$ cat src/rtl/dmem_arbiter.sv
// Two-port data-memory arbiter with lockable ownership and registered read return.
// Optional DMEM_ARB_RR_EN: round-robin tie-break in IDLE (fixed port-0 priority otherwise).
module dmem_arbiter #(
    parameter int ADDR_W   = 32,
    parameter int DATA_W   = 32,
    parameter int MAX_LOCK = 8
) (
    input  logic              clk,
    input  logic              rst,
    input  logic              p0_req,
    input  logic              p0_lock,
    input  logic [ADDR_W-1:0] p0_addr,
    input  logic              p0_we,
    input  logic [DATA_W-1:0] p0_wdata,
    input  logic [2:0]        p0_width,
    output logic              p0_gnt,
    output logic              p0_rvalid,
    output logic [DATA_W-1:0] p0_rdata,
    input  logic              p1_req,
    input  logic              p1_lock,
    input  logic [ADDR_W-1:0] p1_addr,
    input  logic              p1_we,
    input  logic [DATA_W-1:0] p1_wdata,
    input  logic [2:0]        p1_width,
    output logic              p1_gnt,
    output logic              p1_rvalid,
    output logic [DATA_W-1:0] p1_rdata,
    output logic [ADDR_W-1:0] mem_addr,
    output logic [2:0]        mem_width,
    output logic              mem_we,
    output logic [DATA_W-1:0] mem_wdata,
    input  logic [DATA_W-1:0] mem_rdata
);

    typedef enum logic [1:0] {IDLE, OWN0, OWN1} state_t;

    localparam logic [7:0] MAX_LOCK_C = 8'(MAX_LOCK);
    // With MAX_LOCK of 1 the first locked grant already exhausts the budget.
    localparam bit         LOCK_EN    = (MAX_LOCK > 1);

    state_t      state_reg, state_next;
    logic [7:0]  lock_cnt_reg, lock_cnt_next;
    logic [7:0]  cnt_inc;
    logic        gnt0_c, gnt1_c;
    logic        tie_to_p1;
    logic [1:0]  gnt_v, we_v;
    logic [1:0]  rvalid_reg;
    logic [DATA_W-1:0] rdata_reg [2];

`ifdef DMEM_ARB_RR_EN
    logic last_winner_reg;

    always_ff @(posedge clk or posedge rst) begin
        if (rst)
            last_winner_reg <= 1'b1;
        else if (gnt1_c)
            last_winner_reg <= 1'b1;
        else if (gnt0_c)
            last_winner_reg <= 1'b0;
    end

    assign tie_to_p1 = ~last_winner_reg;
`else
    assign tie_to_p1 = 1'b0;
`endif

    assign cnt_inc = lock_cnt_reg + 8'd1;

    always_ff @(posedge clk or posedge rst) begin
        if (rst) begin
            state_reg    <= IDLE;
            lock_cnt_reg <= 8'd0;
        end else begin
            state_reg    <= state_next;
            lock_cnt_reg <= lock_cnt_next;
        end
    end

    always_comb begin
        gnt0_c        = 1'b0;
        gnt1_c        = 1'b0;
        state_next    = state_reg;
        lock_cnt_next = lock_cnt_reg;
        case (state_reg)
            IDLE: begin
                if (p0_req && !(p1_req && tie_to_p1)) begin
                    gnt0_c = 1'b1;
                    if (p0_lock && LOCK_EN) begin
                        state_next    = OWN0;
                        lock_cnt_next = 8'd1;
                    end
                end else if (p1_req) begin
                    gnt1_c = 1'b1;
                    if (p1_lock && LOCK_EN) begin
                        state_next    = OWN1;
                        lock_cnt_next = 8'd1;
                    end
                end
            end
            OWN0: begin
                if (p0_req) begin
                    gnt0_c        = 1'b1;
                    lock_cnt_next = cnt_inc;
                    if (!p0_lock || cnt_inc >= MAX_LOCK_C) begin
                        state_next    = IDLE;
                        lock_cnt_next = 8'd0;
                    end
                end else begin
                    state_next    = IDLE;
                    lock_cnt_next = 8'd0;
                end
            end
            OWN1: begin
                if (p1_req) begin
                    gnt1_c        = 1'b1;
                    lock_cnt_next = cnt_inc;
                    if (!p1_lock || cnt_inc >= MAX_LOCK_C) begin
                        state_next    = IDLE;
                        lock_cnt_next = 8'd0;
                    end
                end else begin
                    state_next    = IDLE;
                    lock_cnt_next = 8'd0;
                end
            end
            default: begin
                state_next    = IDLE;
                lock_cnt_next = 8'd0;
            end
        endcase
    end

    // Grants are suppressed while reset is held so nothing reaches memory.
    assign p0_gnt = gnt0_c & ~rst;
    assign p1_gnt = gnt1_c & ~rst;

    assign mem_addr  = p1_gnt ? p1_addr  : p0_addr;
    assign mem_width = p1_gnt ? p1_width : p0_width;
    assign mem_wdata = p1_gnt ? p1_wdata : p0_wdata;
    assign mem_we    = (p0_gnt & p0_we) | (p1_gnt & p1_we);

    assign gnt_v = {p1_gnt, p0_gnt};
    assign we_v  = {p1_we, p0_we};

    generate
        for (genvar gi = 0; gi < 2; gi++) begin : g_port
            always_ff @(posedge clk or posedge rst) begin
                if (rst) begin
                    rvalid_reg[gi] <= 1'b0;
                    rdata_reg[gi]  <= '0;
                end else begin
                    rvalid_reg[gi] <= gnt_v[gi] & ~we_v[gi];
                    if (gnt_v[gi] && !we_v[gi])
                        rdata_reg[gi] <= mem_rdata;
                end
            end
        end
    endgenerate

    assign p0_rvalid = rvalid_reg[0];
    assign p1_rvalid = rvalid_reg[1];
    assign p0_rdata  = rdata_reg[0];
    assign p1_rdata  = rdata_reg[1];

endmodule
$ cat config.mk
export PLATFORM = ihp-sg13g2
export DESIGN_NAME = dmem_arbiter
export DESIGN_NICKNAME = d
export VERILOG_FILES = /design/src/rtl/dmem_arbiter.sv
export SDC_FILE = /design/constraint.sdc
export NUM_CORES = 1
export LEC_CHECK = 0
export ABC_AREA = 1
export ABC_CLOCK_PERIOD_IN_PS = 2000
export BUFFER_PORTS_ARGS = -buffer_cell sg13g2_buf_2
export CELL_PAD_IN_SITES_DETAIL_PLACEMENT = 1
export CELL_PAD_IN_SITES_GLOBAL_PLACEMENT = 1
export CORE_MARGIN = 22
export CORE_UTILIZATION = 31
export CTS_BUF_LIST = sg13g2_buf_8
export CTS_CLUSTER_DIAMETER = 80
export CTS_CLUSTER_SIZE = 6
export DETAILED_ROUTE_END_ITERATION = 12
export PLACE_DENSITY = 0.8
export SYNTH_ARGS = -nofsm -noshare
export SYNTH_HDL_FRONTEND = slang
export SYNTH_SLANG_ARGS = --single-unit
$ cat constraint.sdc
create_clock -name clk -period 2 [get_ports clk]
set_clock_uncertainty 0.1 [all_clocks]
set_input_delay 0.1 -clock clk [delete_from_list [all_inputs] [get_ports clk]]
set_output_delay 0.1 -clock clk [all_outputs]
set_load 0.01 [all_outputs]
==> results of run 1 <==
-- synthesized netlist by cell type (all sizes together) --
library cell,instances,area [um^2]
dfrbpq,71,3480
mux2,67,1220
buf,22,354
nand2,50,370
a21oi,34,308
nand3,2,18.1
o21ai,35,318
nor3,2,32.7
nor2b,1,9.07
xnor2,1,14.5
nor2,41,301
inv,46,256
-- critical path: stages, from the launching register on --
cell and delay (ns):
dfrbpq_1 0.20, nor2_2 0.08, inv_2 0.05, nand2_2 0.10
buf_1 0.18, buf_1 0.24, buf_2 0.21, mux2_1 0.19
buf_2 0.09
-- layer usage --
layer / vias to the layer above / wire (um) / GRT usage (%)
Metal3: 51 / 10200 / 13.4
Metal1: 2041 / - / -
Metal2: 1928 / 15800 / 26.2
Metal4: 0 / 535 / 0.308
Metal5: - / 0 / 0
-- logic make-up after synthesis --
kind of cell	Yosys count	synth area share [%]
muxes	67	18.2
xor gates and xnor gates	1	0.217
buffers and inverters	68	9.13
AOI/OAI and AO/OA	69	9.38
and+or+nand+nor	96	11.0
DFF	71	52.1
-- power groups by stage --
stage | sequential [mW] | combinational, mW | clock (mW)
2_1_floorplan | 3.04 | 0.617 | 0
3_3_place_gp | 2.96 | 1.54 | 0
3_5_place_dp | 2.98 | 1.59 | 0
4_1_cts | 2.97 | 1.63 | 1.06
5_1_grt | 3.02 | 1.77 | 1.11
6_report | 2.96 | 1.61 | 1.03
-- cell usage in the layout, fill, tap and decap left out --
cell type / count
xnor2_1: 1
a21oi_1: 34
nand3_1: 2
nand2_1: 48
nor2_1: 40
nor2_2: 1
nor3_2: 2
inv_2: 3
dlygate4sd3_1: 32
nand2_2: 2
inv_1: 52
mux2_1: 67
buf_2: 312
buf_8: 17
o21ai_1: 35
dfrbpq_1: 71
nor2b_1: 1
buf_1: 39
-- cell type report --
class | instances | area [um^2] | area share (%)
sequential | 71 | 3480 | 33.4
clock inverter | 9 | 49.0 | 0.471
multi-input combinational | 233 | 2590 | 24.9
clock buffer | 17 | 401 | 3.85
timing repair buffer | 383 | 3640 | 34.9
inverter | 46 | 256 | 2.46
-- path summary, 6_finish.rpt --
kind	from	endpoint	slack, ns	cells past startpoint
min	p0_req	state_reg[0]	0.06	5
max	state_reg[1]	mem_addr[1]	0.22	8
min reg2reg	lock_cnt_reg[2]	lock_cnt_reg[2]	0.18	2
min in group asynchronous	rst	lock_cnt_reg[1]	0.12	2
max in group asynchronous	rst	p0_rdata[22]	1.08	5
max reg2reg	state_reg[0]	p1_rdata[18]	0.62	7
-- what timing repair did --
| action | 4_1_cts | 5_1_grt |
|---|---|---|
| setup endpoints to repair | 0 | 2 |
| endpoints found under the hold margin | 64 | 0 |
| hold buffers | 32 | 0 |
| gates resized for setup | 0 | 1 |
==> results by group, run 1 <==
GRT
  • Initial antenna violation count: 0
  • First-pass GRT wire length: 37200 um
  • Largest net degree at the start of global routing: 17
  • Gr usage total: 9.61%
  • Vias in the first global route: 4395
  • Remaining global-route overflow: 0

Logic synthesis
  • Syn Inst Count: 372
  • Mapped Nets: 546
  • Seq/Total Area, Yosys: 52.1%
  • #FFs+latches synth: 71
  • YS warnings: 1
  • Cell Area, Synth: 6680 um^2
  • Synth cell types: 18
  • Synth Area per Inst: 17.9 um^2

Timing
  • Max Freq: 0.562 GHz
  • Min Tclk post-route: 1.78 ns
  • Max-fanout violation count: 1
  • Setup WS post-layout: 0.219 ns
  • Worst hold margin: 0.0605 ns
  • Period utilization: 89.0%
  • Final hold viol count: 0
  • Setup TNS: 0 ns
  • Slew @ Worst Pin: 0.316 ns
  • Final setup vio count: 0
  • Count of final max-slew check failures: 0
  • Slew Limit Headroom: 87.4%
  • RSZ-0062 raised after global routing: false

Placement
  • Routability cong.: 0.587
  • Post-DP HPWL: 22700 um
  • Placed Area: 9430 um^2
  • Port-buffer cells: 309
  • Cells after DPL: 701
  • Pre-CTS WS: 0.377 ns

Power
  • Register share of total power: 52.9%
  • Switching share of power: 25.7%
  • Int Pwr: 4.16 mW
  • Sw power: 1.44 mW
  • Clock power share: 18.4%
  • P_leak: 667 nW
  • Peak supply drop: 5.71 mV
  • Overall power: 5.60 mW
  • Logic pwr share: 28.7%
  • Cell area power density: 538 nW/um^2

Cells and area
  • Layout cell share with drive strength beyond 1: 44.4%
  • Cell area after layout: 10400 um^2
  • Core Util, Final: 49.5%
  • Fillers: 1491
  • Final #Nets: 926
  • Area growth from synthesis to layout: 55.9%
  • Cell Count, Final, Fillers Out: 759
  • Ant diodes: 0

Detailed routing
  • Drt total wl: 26500 um
  • Average wire per standard cell: 35.0 um
  • DRC Markers: 0
  • DR vias: 4020
  • DR vias/cell: 5.30
  • Drt first pass iters: 4
  • Detail Route Antenna Nets: 0
  • Iteration-0 DRC Markers: 143

Job
  • Max_cap viols: 0

Floorplan
  • Tapcells: 0
  • Io pins: 310
  • Core area: 21000 um^2
  • Die width: 191 um
  • Die height: 191 um
  • Die area: 36400 um^2
  • Starting density of the core: 31.7%
  • Rows: 38

Critical path
  • CP Max Fanout: 8
  • Worst EP arrival: 1.58 ns
  • Worst EP required: 1.80 ns
  • CP Launch Type: register
  • Path type of the worst setup path: reg2out
  • CP endpoint kind: output pin

Clocking
  • CTS tree: built
  • Clock Tree Root: buf_8
  • CTS Sinks: 71
  • CTS max path bufs: 2
  • CTS Buf Count: 17
  • Worst-Skew Late Latency: 0.22 ns
  • H-tree depth: 4
  • Worst-path clk slew: 0.03 ns
  • # Post-CTS Setup Buffers: 0

Status
  • Outcome: finished with violations
  • Failing checks: fanout limit

Hold path
  • Worst Hold Class: in2reg
(Power assumes the default switching activity.)
==> run 2: changes to the inputs <==
- ABC_AREA: 1 -> not set
- CORE_UTILIZATION: 31 -> 33
- PLACE_DENSITY: 0.8 -> 0.82
==> results by group, run 2 <==
Timing
  • Worst hold margin: 0.0423 ns (was 0.0605 ns)
  • Count of final max-slew check failures: 0 (unchanged)
  • Final setup vio count: 0 (unchanged)
  • Final hold viol count: 0 (unchanged)
  • Max-fanout violation count: 1 (unchanged)
  • Min Tclk post-route: 1.74 ns (was 1.78 ns)
  • Max Freq: 0.575 GHz (was 0.562 GHz)
  • Slew Limit Headroom: 88.7% (was 87.4%)
  • Slew @ Worst Pin: 0.283 ns (was 0.316 ns)
  • Period utilization: 86.9% (was 89.0%)
  • RSZ-0062 raised after global routing: false (unchanged)
  • Setup TNS: 0 ns (unchanged)

Cells and area
  • Multi-input gate area: 2690 um^2 (was 2590 um^2)
  • Area growth from synthesis to layout: 58.1% (was 55.9%)
  • Leading cell type in the layout, fill and taps excluded: buf_2 (unchanged)
  • Storage cell area: 3480 um^2 (unchanged)
  • Most frequent cells in the layout: buf_2 (312), mux2_1 (132), dfrbpq_1 (71) (was buf_2 (312), dfrbpq_1 (71), mux2_1 (67))
  • Cell area after layout: 10300 um^2 (was 10400 um^2)
  • Ant diodes: 0 (unchanged)
  • Layout cell share with drive strength beyond 1: 52.7% (was 44.4%)
  • Final #Nets: 807 (was 926)
  • Fillers: 1270 (was 1491)

GRT
  • Remaining global-route overflow: 0 (unchanged)
  • Largest net degree at the start of global routing: 17 (unchanged)
  • First-pass GRT wire length: 36400 um (was 37200 um)
  • Vias in the first global route: 3982 (was 4395)
  • Initial antenna violation count: 0 (unchanged)
  • Gr usage total: 10.3% (was 9.61%)

Status
  • Failing checks: fanout limit (unchanged)
  • Outcome: finished with violations (unchanged)

Floorplan
  • Starting density of the core: 33.3% (was 31.7%)
  • Core area: 19600 um^2 (was 21000 um^2)
  • Rows: 37 (was 38)
  • Die width: 185 um (was 191 um)
  • Io pins: 310 (unchanged)
  • Tapcells: 0 (unchanged)
  • Die height: 185 um (was 191 um)
  • Die area: 34100 um^2 (was 36400 um^2)

Logic synthesis
  • Largest family of logic cells by synthesized area: multiplexers (unchanged)
  • Cell Area, Synth: 6530 um^2 (was 6680 um^2)
  • Top-count cell post-synth: mux2_1 (was dfrbpq_1)
  • Complex-gate fraction of the synthesized area: 0.972% (was 9.38%)
  • Syn Inst Count: 250 (was 372)
  • Simple-Gate Fraction of Synth Area: 3.56% (was 11.0%)
  • Ranking of synthesized cells by area: dfrbpq_1 (53%), mux2_1 (37%), buf_8 (2.2%), buf_16 (2.1%), buf_2 (0.69%) (was dfrbpq_1 (52%), mux2_1 (18%), nand2_1 (5.2%), o21ai_1 (4.8%), a21oi_1 (4.6%))
  • XOR/XNOR share of the synthesized area: 0% (was 0.217%)
  • Seq/Total Area, Yosys: 53.3% (was 52.1%)
  • Largest area contributor in the netlist: dfrbpq_1 (unchanged)
  • Top post-synthesis cells by count: mux2_1 (132), dfrbpq_1 (71), buf_8 (6) (was dfrbpq_1 (71), mux2_1 (67), nand2_1 (48))
  • Mux share of post-synthesis cell area: 36.7% (was 18.2%)
  • Synth Area per Inst: 26.1 um^2 (was 17.9 um^2)
  • Synth cell types: 24 (was 18)
  • YS warnings: 1 (unchanged)
  • Yosys top cell area share: 53.3% (was 52.1%)
  • Main synth FF type: dfrbpq_1 (unchanged)
  • Mapped Nets: 424 (was 546)
  • #FFs+latches synth: 71 (unchanged)

Placement
  • Routability cong.: 0.598 (was 0.587)
  • Port-buffer cells: 309 (unchanged)
  • Post-DP HPWL: 22300 um (was 22700 um)
  • Placed Area: 9300 um^2 (was 9430 um^2)

Critical path
  • Worst EP required: 1.80 ns (about the same)
  • Slowest CP cell: buf_1 (unchanged)
  • CP top delay family: buffers and inverters (unchanged)
  • R2R Setup Slk: 0.54 ns (was 0.62 ns)
  • Buf+Inv Stages, Crit Path: 3 (was 5)
  • Worst EP arrival: 1.54 ns (was 1.58 ns)
  • Critical register-to-register path startpoint: state_reg[1] (was state_reg[0])
  • Path type of the worst setup path: reg2out (unchanged)
  • Critical Path, Cell by Cell: nand2b_2 > and3_1 > buf_1 > buf_1 > mux2_1 > buf_2 (was nor2_2 > inv_2 > nand2_2 > buf_1 > buf_1 > buf_2 > mux2_1 > buf_2)
  • CP endpoint kind: output pin (unchanged)
  • CP Max Fanout: 7 (was 8)
  • Crit-path max cell delay: 0.24 ns (about the same)
  • R2r worst-path depth: 6 (was 7)
  • Worst r2r dst: p1_rdata[7] (was p1_rdata[18])
  • CP Launch Type: register (unchanged)
  • CP dominant cell by count: buf_1

Power
  • Cell area power density: 419 nW/um^2 (was 538 nW/um^2)
  • Peak supply drop: 3.01 mV (was 5.71 mV)
  • P_leak: 607 nW (was 667 nW)
  • Overall power: 4.32 mW (was 5.60 mW)

Clocking
  • Post-CTS resize count: 0 (unchanged)
  • Clock Tree Root: buf_8 (unchanged)
  • CTS max path bufs: 2 (unchanged)
  • CTS tree: built (unchanged)
  • Worst-path clk slew: 0.03 ns (about the same)
  • H-tree depth: 4 (unchanged)
  • CTS Sinks: 71 (unchanged)
  • CTS Buf Count: 17 (unchanged)
  • Worst-Skew Late Latency: 0.22 ns (about the same)

Detailed routing
  • Metal2 WL: 16300 um (was 15800 um)
  • Detail Route Antenna Nets: 0 (unchanged)
  • Drt total wl: 26300 um (was 26500 um)
  • Average wire per standard cell: 41.2 um (was 35.0 um)
  • Metal4 WL: 649 um (was 535 um)
  • DR vias/cell: 5.61 (was 5.30)
  • Metal3 wire length: 9160 um (was 10200 um)
  • DR vias: 3593 (was 4020)
  • DRC Markers: 0 (unchanged)
  • Iteration-0 DRC Markers: 136 (was 143)
  • Drt first pass iters: 4 (unchanged)

Job
  • Max_cap viols: 0 (unchanged)

Hold path
  • Worst Hold Class: in2async (was in2reg)
[run 2: changes by cell type in the layout (fill, tap and decap cells not counted), moves of 3 or more]
cell,previous run,this run
buf_1,39,28
mux2_1,67,132
nand2_1,48,2
nor2_1,40,2
a21oi_1,34,1
nand3b_1,0,3
o21ai_1,35,2
dlygate4sd3_1,32,35
nor3_1,0,3
inv_1,52,12
[run 2: area by class of cell]
type	instances	area share (%)
Timing Repair Buffer	379	35.7
Clock inverter	9	0.475
Multi-Input combinational cell	160	26.1
Inverter	4	0.228
Sequential cell	71	33.7
Clock buffer	17	3.88
[run 2: layer usage]
| layer | vias up | global-route usage (%) | share of wire [%] |
|---|---|---|---|
| Metal1 | 1737 | - | - |
| Metal5 | - | 0.321 | 0.90 |
| Metal2 | 1785 | 29.4 | 62 |
| Metal3 | 61 | 13.0 | 35 |
| Metal4 | 10 | 0.427 | 2.5 |
[run 2: what timing repair did]
action	in CTS	in global routing
endpoints found under the hold margin	66	0
hold buffers	35	0
setup buffers	0	0
[run 2: worst reg2reg max path: cells and delay by family (launching register included)]
family	cells	stage delay (ns)
simple gates	3	0.50
flops	1	0.22
buf+inv	2	0.30
mux	1	0.21
[run 2: power by group]
part,internal [mW],switching (mW)
sequential,2.29,0.106
combinational,0.528,0.380
clock,0.631,0.392
[run 2: cell families (layout without fill, tap and decap cells)]
family	count (synthesis)	after routing
DFF	71	71
buffers and inverters	19	409
AOI/OAI and AO/OA	6	6
muxes	132	132
and+or+nand+nor	22	22
[run 2: worst max-delay path by stage]
stage	slack [ns]	depth (start not counted)	endpoint	startpoint
after floorplan	0.38	7	p1_rdata[10]	rst
after global placement	0.56	6	p0_rdata[4]	rst
after detailed placement	0.52	6	mem_addr[22]	state_reg[1]
after CTS	0.26	6	mem_addr[22]	state_reg[1]
after global routing	0.16	6	mem_addr[22]	state_reg[1]
final	0.26	6	mem_addr[22]	state_reg[1]
[run 2: metrics by stage]
step,instances,utilization [%],setup slack (ns)
after floorplan,250,-,0.377
after global placement,579,47.5,0.561
after detailed placement,579,47.5,0.525
after CTS,640,52.7,0.257
after global routing,640,52.7,0.163
final,640,52.7,0.262
==> run 3: changes to the inputs <==
--- a/config.mk
+++ b/config.mk
@@ -7,3 +7,3 @@
 export LEC_CHECK = 0
-export ABC_CLOCK_PERIOD_IN_PS = 2000
+export ABC_CLOCK_PERIOD_IN_PS = 2100
 export BUFFER_PORTS_ARGS = -buffer_cell sg13g2_buf_2
@@ -12,3 +12,3 @@
 export CORE_MARGIN = 22
-export CORE_UTILIZATION = 33
+export CORE_UTILIZATION = 35
 export CTS_BUF_LIST = sg13g2_buf_8
@@ -17,3 +17,3 @@
 export DETAILED_ROUTE_END_ITERATION = 12
-export PLACE_DENSITY = 0.82
+export PLACE_DENSITY = 0.87
 export SYNTH_ARGS = -nofsm -noshare
==> constraint.sdc (replaced) <==
create_clock -name clk -period 2.1 [get_ports clk]
set_clock_uncertainty 0.1 [all_clocks]
set_input_delay 0.63 -clock clk [delete_from_list [all_inputs] [get_ports clk]]
set_output_delay 0.63 -clock clk [all_outputs]
set_load 0.01 [all_outputs]
==> results by group, run 3 (synthesized netlist as in run 2, its figures left out) <==
Clocking
  • H-tree depth: 4 (unchanged)
  • Clock Tree Root: buf_8 (unchanged)
  • CTS max path bufs: 2 (unchanged)
  • Worst-path clk slew: 0.03 ns (about the same)
  • CTS Sinks: 71 (unchanged)
  • CTS Buf Count: 17 (unchanged)
  • Worst-Skew Late Latency: 0.22 ns (about the same)
  • CTS tree: built (unchanged)

Floorplan
  • Tapcells: 0 (unchanged)
  • Starting density of the core: 36.2% (was 33.3%)
  • Rows: 35 (was 37)
  • Die width: 181 um (was 185 um)
  • Core area: 18000 um^2 (was 19600 um^2)
  • Io pins: 310 (unchanged)
  • Die area: 32600 um^2 (was 34100 um^2)
  • Die height: 181 um (was 185 um)

Timing
  • Max Freq: 0.458 GHz
  • Final hold viol count: 0 (unchanged)
  • Final setup vio count: 62 (was 0)
  • Slew Limit Headroom: 90.8% (was 88.7%)
  • Worst hold margin: 0.219 ns (was 0.0423 ns)
  • Count of final max-slew check failures: 0 (unchanged)
  • Setup WS post-layout: -0.0839 ns (was 0.262 ns)
  • Max-fanout violation count: 1 (unchanged)
  • Period utilization: 104%
  • Min Tclk post-route: 2.18 ns
  • RSZ-0062 raised after global routing: true (was false)
  • Setup TNS: -3.34 ns (was 0 ns)
  • Slew @ Worst Pin: 0.231 ns (was 0.283 ns)

Cells and area
  • Leading cell type in the layout, fill and taps excluded: buf_2 (unchanged)
  • Cell Count, Final, Fillers Out: 618 (was 640)
  • Area growth from synthesis to layout: 54.5% (was 58.1%)
  • Core Util, Final: 55.9% (was 52.7%)
  • Final #Nets: 785 (was 807)
  • Ant diodes: 0 (unchanged)
  • Cell area after layout: 10100 um^2 (was 10300 um^2)
  • Most frequent cells in the layout: buf_2 (312), mux2_1 (132), dfrbpq_1 (71) (unchanged)
  • Layout cell share with drive strength beyond 1: 56.5% (was 52.7%)

Power
  • P_leak: 521 nW (was 607 nW)
  • Cell area power density: 407 nW/um^2 (was 419 nW/um^2)
  • Clock power share: 23.7% (about the same)
  • Switching share of power: 20.4% (was 20.3%)
  • Sw power: 839 uW (was 877 uW)
  • Register share of total power: 55.6% (was 55.3%)
  • Logic pwr share: 20.7% (was 21.0%)
  • Overall power: 4.11 mW (was 4.32 mW)
  • Peak supply drop: 5.50 mV (was 3.01 mV)
  • Int Pwr: 3.27 mW (was 3.45 mW)

GRT
  • Largest net degree at the start of global routing: 17 (unchanged)
  • Gr usage total: 10.2% (was 10.3%)
  • Initial antenna violation count: 0 (unchanged)
  • Vias in the first global route: 3807 (was 3982)
  • First-pass GRT wire length: 35100 um (was 36400 um)
  • Remaining global-route overflow: 0 (unchanged)

Placement
  • Post-DP HPWL: 22000 um (was 22300 um)
  • Pre-CTS WS: -0.175 ns (was 0.525 ns)
  • Routability cong.: 0.623 (was 0.598)
  • Cells after DPL: 592 (was 579)
  • Placed Area: 9510 um^2 (was 9300 um^2)
  • Port-buffer cells: 309 (unchanged)

Detailed routing
  • Drt total wl: 25200 um (was 26300 um)
  • Metal2 WL: 15500 um (was 16300 um)
  • Drt first pass iters: 4 (unchanged)
  • DR vias/cell: 5.56 (was 5.61)
  • Average wire per standard cell: 40.8 um (was 41.2 um)
  • Metal3 wire length: 9380 um (was 9160 um)
  • Iteration-0 DRC Markers: 114 (was 136)
  • Metal4 WL: 280 um (was 649 um)
  • Detail Route Antenna Nets: 0 (unchanged)
  • DR vias: 3437 (was 3593)
  • DRC Markers: 0 (unchanged)

Critical path
  • Buf+Inv Stages, Crit Path: 5 (was 3)
  • Critical Path, Cell by Cell: buf_16 > nor2b_2 > and3_1 > buf_8 > buf_16 > buf_16 > mux2_1 > buf_2 (was nand2b_2 > and3_1 > buf_1 > buf_1 > mux2_1 > buf_2)
  • Slowest CP cell: mux2_1 (was buf_1)
  • CP top delay family: buffers and inverters (unchanged)
  • CP Launch Type: input port (was register)
  • Worst EP arrival: 1.45 ns (was 1.54 ns)
  • Worst EP required: 1.37 ns (was 1.80 ns)
  • CP endpoint kind: output pin (unchanged)
  • Crit-path max cell delay: 0.17 ns (was 0.24 ns)
  • CP dominant cell by count: buf_16 (was buf_1)
  • CP Max Fanout: 7 (unchanged)
  • Path type of the worst setup path: in2out (was reg2out)

Status
  • Outcome: finished with violations (unchanged)
  • Failing checks: fanout limit, setup timing (was fanout limit)

Hold path
  • Worst Hold Class: reg2reg (was in2async)

Job
  • Max_cap viols: 0 (unchanged)
-- run 3: cell count changes in the layout (fill, tap and decap cells not counted) --
cell	previous run	this run
buf_1	28	30
buf_16	0	3
buf_4	2	6
buf_8	19	23
dlygate4sd3_1	35	0
inv_16	0	1
inv_2	1	0
nor2b_1	1	0
nor2b_2	1	2
-- run 3: what timing repair did --
action / in CTS / in global routing
hold buffers: 0 / 0
endpoints found under the setup margin: 68 / 66
gates resized for setup: 12 / 1
setup buffers: 0 / 0
hold endpoints to repair: 0 / 0
cloned: 0 / 0
pin swaps: 1 / 0
-- run 3: area by class of cell --
| cell class | instances | area (um^2) |
|---|---|---|
| clock inverter | 9 | 49.0 |
| clock buffer | 17 | 401 |
| fill | 1165 | 7950 |
| inverter | 4 | 50.8 |
| sequential | 71 | 3480 |
| timing repair buffer | 357 | 3410 |
| multi-input combinational | 160 | 2690 |
-- run 3: power by group through the flow --
| stage | clock (mW) | combinational (mW) | sequential, mW |
|---|---|---|---|
| 6_report | 0.974 | 0.850 | 2.28 |
| 5_1_grt | 1.05 | 0.911 | 2.31 |
| 4_1_cts | 0.992 | 0.862 | 2.29 |
| 3_5_place_dp | 0 | 0.845 | 2.30 |
| 3_3_place_gp | 0 | 0.820 | 2.29 |
| 2_1_floorplan | 0 | 0.299 | 2.32 |
-- run 3: metal layers --
metal / up-vias / GRT usage [%] / share of wire [%]
Metal1: 1697 / - / -
Metal4: 4 / 0.178 / 1.1
Metal5: - / 0.0638 / 0.19
Metal2: 1685 / 28.8 / 62
Metal3: 51 / 13.7 / 37
-- run 3: worst paths after layout --
kind	startpoint	to	slack, ns	cells after the start
worst min-delay path	p0_rdata[15]	p0_rdata[15]	0.22	1
min in group asynchronous	rst	p0_rdata[6]	0.77	3
worst max-delay path	p1_req	mem_wdata[30]	-0.08	8
max in group asynchronous	rst	p0_rdata[25]	0.40	6
worst max register to register	state_reg[1]	p1_rdata[8]	0.57	6
worst min register to register	p0_rdata[15]	p0_rdata[15]	0.22	1
